[config.mk]
export PLATFORM = ihp-sg13g2
export DESIGN_NAME = audio_dac_serializer
export DESIGN_NICKNAME = d
export VERILOG_FILES = /design/src/rtl/audio_dac_serializer_pkg.sv /design/src/rtl/audio_dac_serializer_fifo.sv /design/src/rtl/audio_dac_serializer.sv
export SDC_FILE = /design/constraint.sdc
export NUM_CORES = 1
export LEC_CHECK = 0
export BUFFER_PORTS_ARGS = -buffer_cell sg13g2_buf_2
export CAP_MARGIN = 25
export CORE_ASPECT_RATIO = 1.25
export CORE_MARGIN = 20
export CORE_UTILIZATION = 54
export CTS_CLUSTER_SIZE = 7
export DETAILED_ROUTE_END_ITERATION = 7
export GPL_TIMING_DRIVEN = 0
export PLACE_DENSITY = 0.78
export SYNTH_ARGS = -nofsm -noshare
export SYNTH_HDL_FRONTEND = slang
export SYNTH_SLANG_ARGS = --single-unit
[constraint.sdc]
create_clock -name CLOCK_50 -period 1.32 [get_ports CLOCK_50]
set_clock_uncertainty 0.05 [all_clocks]
set_input_delay 0.396 -clock CLOCK_50 [delete_from_list [all_inputs] [get_ports CLOCK_50]]
set_output_delay 0.396 -clock CLOCK_50 [all_outputs]
set_load 0.03 [all_outputs]
[src/rtl/audio_dac_serializer_pkg.sv]
// Shared definitions for the audio DAC serializer: default sample width,
// FIFO depth and the serializer state encoding.
package audio_dac_serializer_pkg;

   localparam int unsigned AUDIO_DATA_W = 24;
   localparam int unsigned AUDIO_DEPTH  = 4;

   typedef enum logic [1:0] {
      ST_IDLE  = 2'd0,
      ST_LEFT  = 2'd1,
      ST_RIGHT = 2'd2
   } ser_state_e;

endpackage

[src/rtl/audio_dac_serializer_fifo.sv]
// Stereo-frame FIFO: one entry holds {left, right}. Full is taken from the
// registered level, so a same-cycle pop never frees space for a push.
module stereo_sample_fifo
   import audio_dac_serializer_pkg::*;
#(
   parameter int unsigned DATA_W = AUDIO_DATA_W,
   parameter int unsigned DEPTH  = AUDIO_DEPTH
) (
   input  logic                      clk,
   input  logic                      rst,
   input  logic                      push,
   input  logic [2*DATA_W-1:0]       push_data,
   input  logic                      pop,
   output logic [2*DATA_W-1:0]       pop_data,
   output logic [$clog2(DEPTH):0]    level,
   output logic                      full,
   output logic                      empty
);

   localparam int unsigned AW = $clog2(DEPTH);
   localparam int unsigned LW = AW + 1;

   logic [2*DATA_W-1:0] mem_q [DEPTH];
   logic [AW-1:0]       wptr_q, wptr_d;
   logic [AW-1:0]       rptr_q, rptr_d;
   logic [LW-1:0]       level_q, level_d;
   logic                do_push, do_pop;

   assign full     = (level_q == LW'(DEPTH));
   assign empty    = (level_q == '0);
   assign do_push  = push && !full;
   assign do_pop   = pop && !empty;
   assign pop_data = mem_q[rptr_q];
   assign level    = level_q;

   // Pointers are exactly AW bits wide, so they wrap modulo DEPTH on their own.
   always_comb begin
      wptr_d  = wptr_q;
      rptr_d  = rptr_q;
      level_d = level_q;
      if (do_push) wptr_d = wptr_q + AW'(1);
      if (do_pop)  rptr_d = rptr_q + AW'(1);
      if (do_push && !do_pop)      level_d = level_q + LW'(1);
      else if (!do_push && do_pop) level_d = level_q - LW'(1);
   end

   always_ff @(posedge clk) begin
      if (rst) begin
         wptr_q  <= '0;
         rptr_q  <= '0;
         level_q <= '0;
      end else begin
         wptr_q  <= wptr_d;
         rptr_q  <= rptr_d;
         level_q <= level_d;
      end
   end

   always_ff @(posedge clk) begin
      if (do_push) mem_q[wptr_q] <= push_data;
   end

endmodule

[src/rtl/audio_dac_serializer.sv]
// Left-justified, MSB-first stereo serializer for a codec DAC. Codec clocks
// are synchronized into CLOCK_50; samples are buffered in a small frame FIFO.
module audio_dac_serializer
   import audio_dac_serializer_pkg::*;
#(
   parameter int unsigned DATA_W = AUDIO_DATA_W,
   parameter int unsigned DEPTH  = AUDIO_DEPTH
) (
   input  logic                   CLOCK_50,
   input  logic                   reset,
   input  logic                   write,
   output logic                   write_ready,
   input  logic [DATA_W-1:0]      writedata_left,
   input  logic [DATA_W-1:0]      writedata_right,
   input  logic                   AUD_BCLK,
   input  logic                   AUD_DACLRCK,
   output logic                   AUD_DACDAT,
   output logic [$clog2(DEPTH):0] fifo_level,
   output logic                   underflow
);

   localparam int unsigned   CW   = $clog2(DATA_W + 1);
   localparam logic [CW-1:0] BITS = CW'(DATA_W);

   logic [2:0]          bclk_sync_q, lrck_sync_q;
   logic [2:0]          prime_q;
   logic                bclk_fall, lrck_rise, lrck_fall;
   ser_state_e          state_q, state_d;
   logic [DATA_W-1:0]   shift_q, shift_d;
   logic [DATA_W-1:0]   hold_q, hold_d;
   logic [CW-1:0]       cnt_q, cnt_d;
   logic                uflow_q, uflow_d;
   logic                fifo_pop, fifo_full, fifo_empty;
   logic [2*DATA_W-1:0] fifo_data;

   stereo_sample_fifo #(
      .DATA_W (DATA_W),
      .DEPTH  (DEPTH)
   ) u_fifo (
      .clk       (CLOCK_50),
      .rst       (reset),
      .push      (write),
      .push_data ({writedata_left, writedata_right}),
      .pop       (fifo_pop),
      .pop_data  (fifo_data),
      .level     (fifo_level),
      .full      (fifo_full),
      .empty     (fifo_empty)
   );

   assign write_ready = !fifo_full;
   assign underflow   = uflow_q;

   // Stages [0],[1] synchronize, [2] is the edge-detect stage. prime_q masks
   // the false edge that a pin already high at reset release would produce.
   always_ff @(posedge CLOCK_50) begin
      if (reset) begin
         bclk_sync_q <= '0;
         lrck_sync_q <= '0;
         prime_q     <= '0;
      end else begin
         bclk_sync_q <= {bclk_sync_q[1:0], AUD_BCLK};
         lrck_sync_q <= {lrck_sync_q[1:0], AUD_DACLRCK};
         prime_q     <= {prime_q[1:0], 1'b1};
      end
   end

   assign bclk_fall = prime_q[2] &&  bclk_sync_q[2] && !bclk_sync_q[1];
   assign lrck_rise = prime_q[2] && !lrck_sync_q[2] &&  lrck_sync_q[1];
   assign lrck_fall = prime_q[2] &&  lrck_sync_q[2] && !lrck_sync_q[1];

   always_comb begin
      state_d  = state_q;
      shift_d  = shift_q;
      hold_d   = hold_q;
      cnt_d    = cnt_q;
      uflow_d  = uflow_q;
      fifo_pop = 1'b0;
      if (lrck_rise) begin
         state_d = ST_LEFT;
         cnt_d   = '0;
         if (!fifo_empty) begin
            fifo_pop = 1'b1;
            shift_d  = fifo_data[2*DATA_W-1:DATA_W];
            hold_d   = fifo_data[DATA_W-1:0];
         end else begin
            shift_d = '0;
            hold_d  = '0;
            uflow_d = 1'b1;
         end
      end else if (lrck_fall) begin
         if (state_q == ST_LEFT) begin
            state_d = ST_RIGHT;
            shift_d = hold_q;
            cnt_d   = '0;
         end
      end else if (bclk_fall && state_q != ST_IDLE && cnt_q != BITS) begin
         shift_d = {shift_q[DATA_W-2:0], 1'b0};
         cnt_d   = cnt_q + CW'(1);
      end
   end

   always_ff @(posedge CLOCK_50) begin
      if (reset) begin
         state_q <= ST_IDLE;
         shift_q <= '0;
         hold_q  <= '0;
         cnt_q   <= '0;
         uflow_q <= 1'b0;
      end else begin
         state_q <= state_d;
         shift_q <= shift_d;
         hold_q  <= hold_d;
         cnt_q   <= cnt_d;
         uflow_q <= uflow_d;
      end
   end

   assign AUD_DACDAT = (state_q != ST_IDLE) && (cnt_q != BITS) && shift_q[DATA_W-1];

endmodule

# Word level (Yosys, flattened, before mapping)
# Memory sizes are Yosys's and may differ from the RTL's. A register that Yosys moved wholly into a read port is not among the register bits.
# Index checks and enable logic that the tools add are counted.
dict set report word_totals {
  reg_bits 72
  mem_bits_rw 192
  input_bits 53
  output_inout_bits 6
  elab_cells 79
  n_memories 1
}
# memory words word_bits rd rd_ports_with_merged_regs wr line_no
set memory_table {}
lappend memory_table {u_fifo.mem_q 4 48 1 1 1 audio_dac_serializer_fifo.sv:23} ;# logic [2*DATA_W-1:0] mem_q [DEPTH];
dict set report op_classes {
  add_sub_neg 5
  n_eq_ne 5
  n_mux 21
  n_reduce_logical 34
}
# cell count
set op_table {}
lappend op_table {{24-bit two-way mux} 6}
lappend op_table {{5-bit two-way mux} 3}
lappend op_table {{1-bit logical AND} 14}
lappend op_table {{2-bit AND reduction} 5}
lappend op_table {{2-bit nonzero test} 5}
lappend op_table {{1-bit two-way mux} 8}
lappend op_table {{1-bit logical NOT} 7}
lappend op_table {{3-bit two-way mux} 2}
lappend op_table {{5-bit by 1-bit adder with 5-bit output (second input constant)} 1}
lappend op_table {{5-bit inequality test (second input constant)} 1}
lappend op_table {{2-bit by 1-bit adder with 2-bit output (second input constant)} 2}
lappend op_table {{2-bit two-way mux} 2}
lappend op_table {{3-bit by 1-bit adder with 3-bit output (second input constant)} 1}
lappend op_table {{3-bit equality test (second input constant)} 1}
lappend op_table {{3-bit logical NOT} 1}
lappend op_table {{3-bit by 2-bit inequality test with 1-bit output (second input constant)} 1}
lappend op_table {{3-bit nonzero test} 1}
lappend op_table {{3-bit by 1-bit subtractor with 3-bit output (second input constant)} 1}
lappend op_table {{2-bit by 1-bit equality test with 1-bit output (second input constant)} 1}
lappend op_table {{2-bit by 1-bit inequality test with 1-bit output (second input constant)} 1}
lappend op_table {{2-bit OR reduction} 1}

# Logic depth before layout (Yosys ltp)
# Gate-level depths: netlist of the first run.
dict set report depth {
  ltp_word 8
  mapped_depth 9
  mapped_depth_nobuf 5
}

# Modules after synthesis
# From an unflattened synthesis of the first run, not the netlist that was laid out.
dict set report unflattened {
  hier_cells 843
  area_unflattened_um2 22124.8
}
# module n_inst cells_per_inst area_each_um2 seq_area_each_um2
set by_module_without_submodules {}
lappend by_module_without_submodules {stereo_sample_fifo 1 527 16326.0 9846.7}
lappend by_module_without_submodules {audio_dac_serializer 1 316 5798.8 3184.3}

# Worst setup path after synthesis of the first run
# Ideal clock, no wire load.
dict set report synth_path {
  path_kind {reg2reg}
  start {register u_fifo.level_q[0], in the netlist u_fifo.level[0]}
  end {memory u_fifo.mem_q[1][39] in the netlist's numbering}
  setup_time_ns 0.118
  t_arrival_ns 1.124
  required_time_ns 1.152
  slack_ns 0.028
  stages_incl_launch_ff 10
  path_buffers 4
  period_less_slack_ns 1.292
  path_cell_list {dfrbpq_1 > buf_8 > nor2_2 > a21oi_2 > nand2_2 > or2_1 > buf_2 > buf_8 > buf_8 > mux2_1}
}
dict set report synth_via {
  elab_chain_cells 5
}
# element line_no
set synth_rtl {}
lappend synth_rtl {{start, declared} audio_dac_serializer_fifo.sv:26} ;# logic [LW-1:0] level_q, level_d;
lappend synth_rtl {{start signal, assigned} audio_dac_serializer_fifo.sv:55} ;# level_q <= level_d;
lappend synth_rtl {{3-bit equality test} audio_dac_serializer_fifo.sv:29} ;# assign full = (level_q == LW'(DEPTH));
lappend synth_rtl {{1-bit logical NOT} audio_dac_serializer_fifo.sv:31} ;# assign do_push = push && !full;
lappend synth_rtl {{1-bit logical AND} audio_dac_serializer_fifo.sv:31}
lappend synth_rtl {{1-bit two-way mux} audio_dac_serializer_fifo.sv:60} ;# if (do_push) mem_q[wptr_q] <= push_data;
lappend synth_rtl {{1-bit two-way mux (implied by the code)} audio_dac_serializer_fifo.sv:60}
lappend synth_rtl {{end, declared} audio_dac_serializer_fifo.sv:23}
# Every way passes these cells.

# Final worst setup path of the first run
dict set report layout_path {
  start {register u_fifo.level_q[0], in the netlist u_fifo.level[0]}
  end {memory u_fifo.mem_q[1][25] in the netlist's numbering}
}
# Same word-level chain as after synthesis.

==> results.json, run 1 <==
{
  "h-tree-depth": 3,
  "critPathKind": "reg -> reg",
  "first_pass_iters": 5,
  "antenna_found_initial": 0,
  "clk_pin_slew_ps": 30,
  "grt_pass1_wl_um": 60150,
  "slew_headroom_pct": 91.42,
  "ys_seq_area_share_pct": 60.35,
  "p_leak_nw": 920.2,
  "final_hold_viol_count": 0,
  "hp-class": "in -> reg",
  "clk_latency_ps": 310,
  "vias_per_cell": 6.179,
  "cts_tree": "done",
  "place.gp.congestion": 0.4964,
  "clockBufferDepth": 3,
  "min_period_over_period_pct": 108.0,
  "rsz0062_at_grt": "yes",
  "layout.nets": 1368,
  "route.detailed.drc": 0,
  "layout_setup_ws_ps": -106.0,
  "clkPwrFrac_pct": 32.3,
  "start_util_pct": 55.16,
  "die_area_um2": 57680,
  "synth_cell_types": 33,
  "drive_gt1_share_pct": 20.76,
  "drtAntennaViolNets": 0,
  "portBuffers": 57,
  "wl_metal3_um": 17340,
  "grt_max_degree": 9,
  "grt_overflow": 0,
  "grt_pass1_vias": 8109,
  "die_w_um": 218.9,
  "syn_area_per_cell_um2": 26.63,
  "cp.required_ps": 1450,
  "maxSlewViolCount": 0,
  "finalCriticalPeriod_ps": 1426,
  "yosysWarnings": 1,
  "p_switching_mw": 3.715,
  "setup_violations": 146,
  "fmax_mhz": 701.2,
  "outcome": "finished with violations",
  "whs_ps": 191.7,
  "finish.utilization_pct": 75.09,
  "power_frac_comb_pct": 8.6,
  "drv_cap": 0,
  "tritoncts_num_sinks": 266,
  "postRouteWirelength_um": 43690,
  "tightest_slew_ps": 215.2,
  "yosysTopAreaCellShare_pct": 60.35,
  "powerDensity_nw_per_um2": 773.2,
  "ys_top_cells_by_count": "266 x dfrbpq_1, 204 x mux2_1, 48 x mux4_1",
  "core_um2": 39150,
  "io_pins": 59,
  "crit_fanout": 8,
  "synth_cells": 811,
  "area_growth_syn_to_layout_pct": 36.14,
  "seqPwrFrac_pct": 59.1,
  "startpoint_type": "flop",
  "cts_hold_buf": 0,
  "violations": "setup timing",
  "route.metal4.wl_um": 2113,
  "synth.top_cells.by_area": "dfrbpq_1 60%, mux2_1 17%, mux4_1 8.5%, a221oi_1 2.6%, a22oi_1 1.8%",
  "p_total_mw": 22.73,
  "drv_fanout": 0,
  "preCtsSetupSlack_ps": -884.2,
  "die_h_um": 263.6,
  "peakVddDrop_mv": 13.44,
  "cts_buffers": 47,
  "drtIter0Drc": 600,
  "p_int_mw": 19.01,
  "rows": 58,
  "root_buffer": "buf_8",
  "syn_area_um2": 21590,
  "synth_largest_area_cell": "dfrbpq_1",
  "synth_ff_type": "dfrbpq_1",
  "wl_metal2_um": 24230,
  "vias": 8126,
  "antenna_cells": 0,
  "arrival_ps": 1560,
  "detail_route.wl_per_cell_um": 33.22,
  "num_tap_cells": 0,
  "p_sw_share_pct": 16.35,
  "yosysMostFrequentCell": "dfrbpq_1",
  "worst_setup_path_end_kind": "flop",
  "ys_seq_elements": 266,
  "track_usage_pct": 9.126,
  "hpwl_um": 28710
}
[final timing paths]
path | end | from | cells past startpoint | slack [ps]
setup / recovery | u_fifo.mem_q[1][25] | u_fifo.level[0] | 10 | -110
hold / removal | lrck_sync_q[0] | AUD_DACLRCK | 2 | 190
hold reg to reg | lrck_sync_q[1] | lrck_sync_q[0] | 1 | 210
setup reg to reg | u_fifo.mem_q[1][25] | u_fifo.level[0] | 10 | -110
[logic make-up (layout without fill, tap and decap cells)]
logic type | Yosys count | in the layout | share of synthesized area, %
AND/OR/NAND/NOR | 104 | 104 | 4.252
multiplexers | 252 | 252 | 25.61
AO/OA/AOI/OAI | 88 | 88 | 4.994
buffers and inverters | 95 | 334 | 4.420
other | 1 | 266 | 0.03361
XOR/XNOR | 5 | 5 | 0.3361
flip-flops | 266 | 266 | 60.35
[layout make-up]
type,instances,area [µm²]
repair buffers,202,3406
fillers,1347,9751
flip-flops and latches,266,13050
clock buffers,49,2027
inverters,28,152.4
multi-input cells,449,7664
plain buffers,55,1168
tie cells,266,1931
[metrics by stage]
step	area [µm²]	cells	TNS (ps)
6_report	29400	1315	-6434
3_3_place_gp	24030	1133	-30270
3_5_place_dp	24420	1186	-106540
2_1_floorplan	23520	1076	0
4_1_cts	27980	1279	-827.1
5_1_grt	29400	1315	-17200
[layer usage]
metal | vias to the layer above | part of all wire (%) | track usage, %
Metal1 | 4030 | - | -
Metal2 | 3818 | 55 | 23.71
Metal3 | 270 | 40 | 13.69
Metal4 | 8 | 4.8 | 0.2761
Metal5 | - | 0.023 | 0
[timing repair]
item,CTS,global route
resized for setup,170,116
hold endpoints to repair,0,0
endpoints found under the setup margin,227,211
setup buffers,51,46
pin swaps,19,35
[power by group through the flow]
stage                     registers [mW]  clock network [mW]  logic, mW
after global placement              13.4                   0       1.55
after detailed placement            13.5                   0       1.62
final                               13.4                7.34       1.96
after CTS                           13.4                7.33       1.76
after global routing                13.5                7.64       2.10
after floorplan                     13.3                   0       1.27
[layout by cell type, fill, tap and decap left out, drive strengths merged, types with 2 or more instances in the layout]
cell and instances:
or3 4, mux4 48, xnor2 3, o21ai 6
or2 2, nand3 5, nand3b 4, xor2 2
nor2 41, dfrbpq 266, nand2b 5, buf 306
inv 28, nand2 9, and3 2, a22oi 35
and2 15, nor3 3, a21oi 9, mux2 204
a221oi 38, tiehi 266, nor2b 12
[worst max-delay path: stages, from the launching register on]
cell	delay, ps
dfrbpq_2	200
nor2_2	40
a21oi_2	150
buf_2	140
buf_2	90
nand2_2	50
or2_2	170
buf_8	110
buf_16	80
buf_16	80
mux2_1	130
[state kept, by name, indices dropped and copies added (netlist names), named ones only]
name	cells
state_q	2
u_fifo.wptr_q	2
cnt_q	5
shift_q	24
bclk_sync_q	3
prime_q	3
underflow	1
u_fifo.rptr_q	2
hold_q	24
u_fifo.level	3
u_fifo.mem_q	192
lrck_sync_q	3
Power figures use the tool's default switching activity.
==> run 2: changes to the inputs <==
--- a/config.mk
+++ b/config.mk
@@ -14,6 +14,7 @@
 export DETAILED_ROUTE_END_ITERATION = 7
 export GPL_TIMING_DRIVEN = 0
 export PLACE_DENSITY = 0.78
+export RECOVER_POWER = 50
 export SYNTH_ARGS = -nofsm -noshare
 export SYNTH_HDL_FRONTEND = slang
 export SYNTH_SLANG_ARGS = --single-unit
==> run 2 against run 1 <==
Critical path depth is the same. The flow still finishes with violations (setup timing). Sequential power is essentially flat. Combinational power is essentially flat. Largest power group unchanged. Critical endpoint is now shift_q[1]. Worst setup slack gained 17 ps. Global-route usage is the same. Die area is the same. Highest routed layer unchanged. Register-to-register slack gained 20 ps. Count of clock-buffer cells in the layout is the same. Hold slack gained 2.5 ps. Final cell count is the same. Design area is essentially flat.
==> results.json, run 2 (synthesis results as in run 1) <==
{
  "outcome": "finished with violations",
  "violations": "setup timing",
  "whs_ps": 194.2,
  "cpMostUsedCell": "buf_8",
  "maxSlewViolCount": 0,
  "drtAntennaViolNets": 0,
  "peakVddDrop_mv": 13.44,
  "critPathKind": "reg -> reg",
  "drive_gt1_share_pct": 20.53,
  "cts_tree": "done",
  "slowest_stage": "dfrbpq_2",
  "grt_pass1_vias": 8109,
  "layout_setup_ws_ps": -88.69,
  "core_um2": 39150,
  "layout.nets": 1368,
  "slew_headroom_pct": 91.28,
  "clockBufferDepth": 3,
  "setup_violations": 111,
  "finalSetupTns_ps": -3864,
  "vias": 8113,
  "crit_cells": 10,
  "path_cells": "buf_2 > buf_8 > or3_1 > nor2b_2 > buf_8 > buf_16 > buf_8 > and2_1 > a221oi_1 > a221oi_1",
  "arrival_ps": 1520,
  "final_hold_viol_count": 0,
  "worstHoldStart": "AUD_DACLRCK",
  "power_frac_comb_pct": 8.6,
  "portBuffers": 57,
  "reg2reg_slack_ps": -90,
  "clk_latency_ps": 310,
  "seqPwrFrac_pct": 59.1,
  "powerDensity_nw_per_um2": 773.1,
  "p_int_mw": 19.01,
  "crit_fanout": 7,
  "rows": 58,
  "h-tree-depth": 3,
  "finish.utilization_pct": 75.08,
  "tightest_slew_ps": 218.6,
  "final_cell_mix": "266 x tiehi, 256 x dfrbpq_1, 204 x mux2_1, 85 x buf_2, 84 x buf_16",
  "grt_overflow": 0,
  "rsz0062_at_grt": "yes",
  "detail_route.wl_per_cell_um": 33.22,
  "hp-class": "in -> reg",
  "postRouteWirelength_um": 43690,
  "whs_endpoint": "lrck_sync_q[0]",
  "tritoncts_num_sinks": 266,
  "startpoint_type": "flop",
  "io_pins": 59,
  "grt_pass1_wl_um": 60150,
  "die_area_um2": 57680,
  "grt_max_degree": 9,
  "critPathTopFamily": "buffers and inverters",
  "area_growth_syn_to_layout_pct": 36.11,
  "rr_endpoint": "shift_q[1]",
  "vias_per_cell": 6.170,
  "regMostFlops": "u_fifo.mem_q",
  "drv_cap": 0,
  "max_stage_delay_ps": 190,
  "fmax_mhz": 709.9,
  "num_tap_cells": 0,
  "reg.largest.list": "u_fifo.mem_q (192), hold_q (24), shift_q (24)",
  "layout.cells.most_common": "tiehi",
  "cts_buffers": 47,
  "start_util_pct": 55.16,
  "clkPwrFrac_pct": 32.3,
  "largest_reg_flops": 192,
  "reg2reg_from": "u_fifo.level[1]",
  "p_sw_share_pct": 16.33,
  "worst_setup_path_end_kind": "flop",
  "antenna_found_initial": 0,
  "min_period_over_period_pct": 106.7,
  "die_h_um": 263.6,
  "drv_fanout": 0,
  "antenna_cells": 0,
  "ff2ff_path_depth": 10,
  "p_leak_nw": 920.3,
  "drtIter0Drc": 594,
  "cp.required_ps": 1430,
  "hold_path_depth": 2,
  "finalCriticalPeriod_ps": 1409,
  "clk_pin_slew_ps": 30,
  "p_switching_mw": 3.710,
  "place.gp.congestion": 0.4964,
  "hpwl_um": 28710,
  "root_buffer": "buf_8",
  "first_pass_iters": 5,
  "cp_num_buf_inv": 5,
  "die_w_um": 218.9,
  "track_usage_pct": 9.126,
  "route.detailed.drc": 0,
  "cts_hold_buf": 0
}
==> run 2: cell types whose count changed in the layout (fill, tap and decap cells not counted) <==
| cell | delta |
|---|---|
| buf_2 | -3 |
| buf_1 | +3 |
==> run 2: through the flow <==
step	total power, mW	area [µm²]	setup slack, ps	std cells
global placement	14.98	24030	-214.9	1133
floorplan	14.53	23520	28.17	1076
CTS	22.49	27980	-63.72	1279
detailed placement	15.10	24420	-884.2	1186
finish	22.72	29390	-88.69	1315
global route	23.28	29390	-164.6	1315
==> run 2: timing repair <==
item / in CTS / in global routing
setup buffers: 51 / 46
resized for setup: 170 / 116
pin swaps: 19 / 35
setup endpoints to repair: 227 / 211
==> run 2: power groups by stage <==
stage	sequential (mW)	combinational, mW	clock [mW]
final	13.4	1.96	7.34
after global routing	13.5	2.10	7.64
after CTS	13.4	1.76	7.33
after detailed placement	13.5	1.62	0
after global placement	13.4	1.55	0
after floorplan	13.3	1.27	0
==> run 2: worst max path at each step <==
| stage | startpoint | endpoint | slack (ps) |
|---|---|---|---|
| 2_1_floorplan | u_fifo.level[0] | u_fifo.mem_q[1][39] | 30 |
| 3_3_place_gp | write | u_fifo.mem_q[0][36] | -210 |
| 3_5_place_dp | write | u_fifo.mem_q[0][32] | -880 |
| 4_1_cts | cnt_q[1] | AUD_DACDAT | -60 |
| 5_1_grt | u_fifo.level[0] | u_fifo.mem_q[1][25] | -160 |
| 6_report | u_fifo.level[1] | shift_q[1] | -90 |
==> run 2: worst reg2reg max path, stage delays in order (launching register included) <==
cell	delay [ps]
dfrbpq_2	190
buf_2	80
buf_8	80
or3_1	140
nor2b_2	110
buf_8	80
buf_16	70
buf_8	80
and2_1	80
a221oi_1	160
a221oi_1	150
==> run 2: layer usage <==
layer   up-vias  wire length [µm]  global-route usage (%)
Metal1     4030                 -                       -
Metal2     3813             24150                   23.71
Metal3      267             17320                   13.69
Metal4        3              2214                  0.2761
Metal5        -                 3                       0
==> run 2: area by class of cell <==
type                    count  area (µm²)
plain buffers              55        1167
clock buffers              49        2027
fillers                  1348        9756
inverters                  28       152.4
multi-input cells         449        7664
flip-flops and latches    266       13050
tie cells                 266        1931
repair buffers            202        3402
==> run 3: changes to the inputs <==
--- a/config.mk
+++ b/config.mk
@@ -13,8 +13,9 @@
 export CTS_CLUSTER_SIZE = 7
 export DETAILED_ROUTE_END_ITERATION = 7
 export GPL_TIMING_DRIVEN = 0
-export PLACE_DENSITY = 0.78
+export PLACE_DENSITY = 0.84
 export RECOVER_POWER = 50
+export SETUP_SLACK_MARGIN = 0.3
 export SYNTH_ARGS = -nofsm -noshare
 export SYNTH_HDL_FRONTEND = slang
 export SYNTH_SLANG_ARGS = --single-unit
==> run 3 against run 2 <==
The flow still finishes with violations (setup timing). Maximum frequency decreased by 12%. Sequential share of layout area decreased by 3.1 points. Clock power increased by 4.1%. Wire length increased by 38%. Power increased by 3.5%. Count of clock-buffer cells in the layout increased by 7. Via count increased by 16%. Non-clock buffer count increased by 39. Utilization increased by 5.7 points. Sequential power about the same. Global-route usage increased by 2.8 points. Combinational power increased by 19%.
==> results.json, run 3 (synthesis results as in run 1) <==
{
  "outcome": "finished with violations",
  "violations": "setup timing",
  "layout_setup_ws_ps": -284.8,
  "postRouteWirelength_um": 60110,
  "num_tap_cells": 0,
  "portBuffers": 57,
  "reg.largest.list": "u_fifo.mem_q (192), hold_q (24), shift_q (24)",
  "slew_headroom_pct": 88.38,
  "place.gp.congestion": 0.4890,
  "track_usage_pct": 11.95,
  "fmax_mhz": 623.1,
  "start_util_pct": 55.16,
  "worst_setup_path_end_kind": "flop",
  "finalSetupTns_ps": -28560,
  "hp-class": "in -> reg",
  "die_w_um": 218.9,
  "drtAntennaViolNets": 0,
  "clk_pin_slew_ps": 30,
  "cp.required_ps": 1400,
  "drv_fanout": 0,
  "drv_cap": 0,
  "min_period_over_period_pct": 121.6,
  "crit_fanout": 8,
  "reg2reg_slack_ps": -280,
  "io_pins": 59,
  "grt_max_degree": 9,
  "drtIter0Drc": 923,
  "powerDensity_nw_per_um2": 744.1,
  "clk_latency_ps": 320,
  "maxSlewViolCount": 0,
  "final_hold_viol_count": 0,
  "clockBufferDepth": 3,
  "tightest_slew_ps": 291.3,
  "p_leak_nw": 872.4,
  "startpoint_type": "flop",
  "grt.busiest_layer": "Metal2",
  "drive_gt1_share_pct": 23.66,
  "area_growth_syn_to_layout_pct": 46.38,
  "slowest_stage": "a221oi_1",
  "die_h_um": 263.6,
  "rows": 58,
  "root_buffer": "buf_8",
  "cpMostUsedCell": "buf_8",
  "dpl_cell_area_um2": 24900,
  "wl_metal2_um": 31990,
  "wl_metal3_um": 21600,
  "final_cell_mix": "266 x tiehi, 259 x dfrbpq_1, 203 x mux2_1, 122 x buf_16, 88 x buf_8",
  "fillers": 1064,
  "route.detailed.drc": 0,
  "antenna_found_initial": 0,
  "grtUsagemetal4_pct": 1.749,
  "grt_pass1_wl_um": 76200,
  "cp-startpoint": "cnt_q[1]",
  "reg2reg_from": "cnt_q[1]",
  "finalCriticalPeriod_ps": 1605,
  "core_um2": 39150,
  "rr_endpoint": "shift_q[21]",
  "design_area_um2": 31610,
  "first_pass_iters": 6,
  "placed_cells": 1186,
  "crit_end": "shift_q[21]",
  "rsz0062_at_grt": "yes",
  "peakVddDrop_mv": 15.99,
  "critPathKind": "reg -> reg",
  "hpwl_um": 29130,
  "ff2ff_path_depth": 10,
  "vias_per_cell": 6.894,
  "antenna_cells": 0,
  "grt_pass1_vias": 9087,
  "layout.cells.most_common": "tiehi",
  "route.metal4.wl_um": 6293,
  "die_area_um2": 57680,
  "cts_buffers": 47,
  "grt_overflow": 0,
  "max_stage_delay_ps": 230,
  "grtUsagemetal2_pct": 32.57,
  "cts_tree": "done",
  "regMostFlops": "u_fifo.mem_q",
  "vias": 9383,
  "arrival_ps": 1680,
  "use_metal3_pct": 15.69,
  "whs_ps": 192.9,
  "p_total_mw": 23.52,
  "cts_hold_buf": 0,
  "h-tree-depth": 3,
  "detail_route.wl_per_cell_um": 44.17,
  "tritoncts_num_sinks": 266,
  "layout.nets": 1407,
  "largest_reg_flops": 192,
  "setup_violations": 247,
  "path_cells": "buf_8 > nor3_2 > nand3_1 > buf_2 > a21oi_2 > buf_1 > nand2_2 > buf_8 > buf_16 > a221oi_1",
  "final_cells": 1361
}
run 3: routing by layer:
metal	vias up	share of wire [%]
Metal4	31	10
Metal1	4099	-
Metal2	4652	53
Metal5	-	0.39
Metal3	601	36
run 3: area by class of cell:
type	count	area (µm²)	area share, %
sequential	266	13040	41.27
timing repair buffer	229	4848	15.34
clock buffer	56	2077	6.573
multi-input combinational	449	7677	24.29
tie	266	1931	6.108
inverter	28	166.9	0.5281
buffer	67	1865	5.901
run 3: how the worst min path moves through the flow:
| stage | start | end | slack, ps | cells after the start |
|---|---|---|---|---|
| 2_1_floorplan | bclk_sync_q[0] | bclk_sync_q[1] | 200 | 1 |
| 3_3_place_gp | prime_q[1] | prime_q[2] | 200 | 1 |
| 3_5_place_dp | prime_q[0] | prime_q[1] | 200 | 1 |
| 4_1_cts | AUD_BCLK | bclk_sync_q[0] | 170 | 2 |
| 5_1_grt | AUD_BCLK | bclk_sync_q[0] | 150 | 2 |
| 6_report | AUD_BCLK | bclk_sync_q[0] | 190 | 2 |
run 3: report_power, final:
group	internal, mW	switching (mW)
clock	4.95	2.69
combinational	1.44	0.882
sequential	12.9	0.689
total	19.3	4.27
run 3: what timing repair did:
item | in CTS | in global routing
pin swaps | 39 | 51
setup endpoints to repair | 262 | 263
setup buffers | 75 | 44
gates resized for setup | 281 | 95
run 3: per-stage QoR:
step                setup WS [ps]  util [%]
floorplan                   74.47         -
global placement           -273.6     62.63
detailed placement          -1016     63.61
CTS                        -101.9     77.29
global route               -333.6     80.74
finish                     -284.8     80.74
run 3: critical path, delay by kind of cell, from the launching register on:
kind                   cells  cell delay [ps]
buffers and inverters      5              500
and+or+nand+nor            3              370
AOI/OAI and AO/OA          2              320
DFF                        1              180
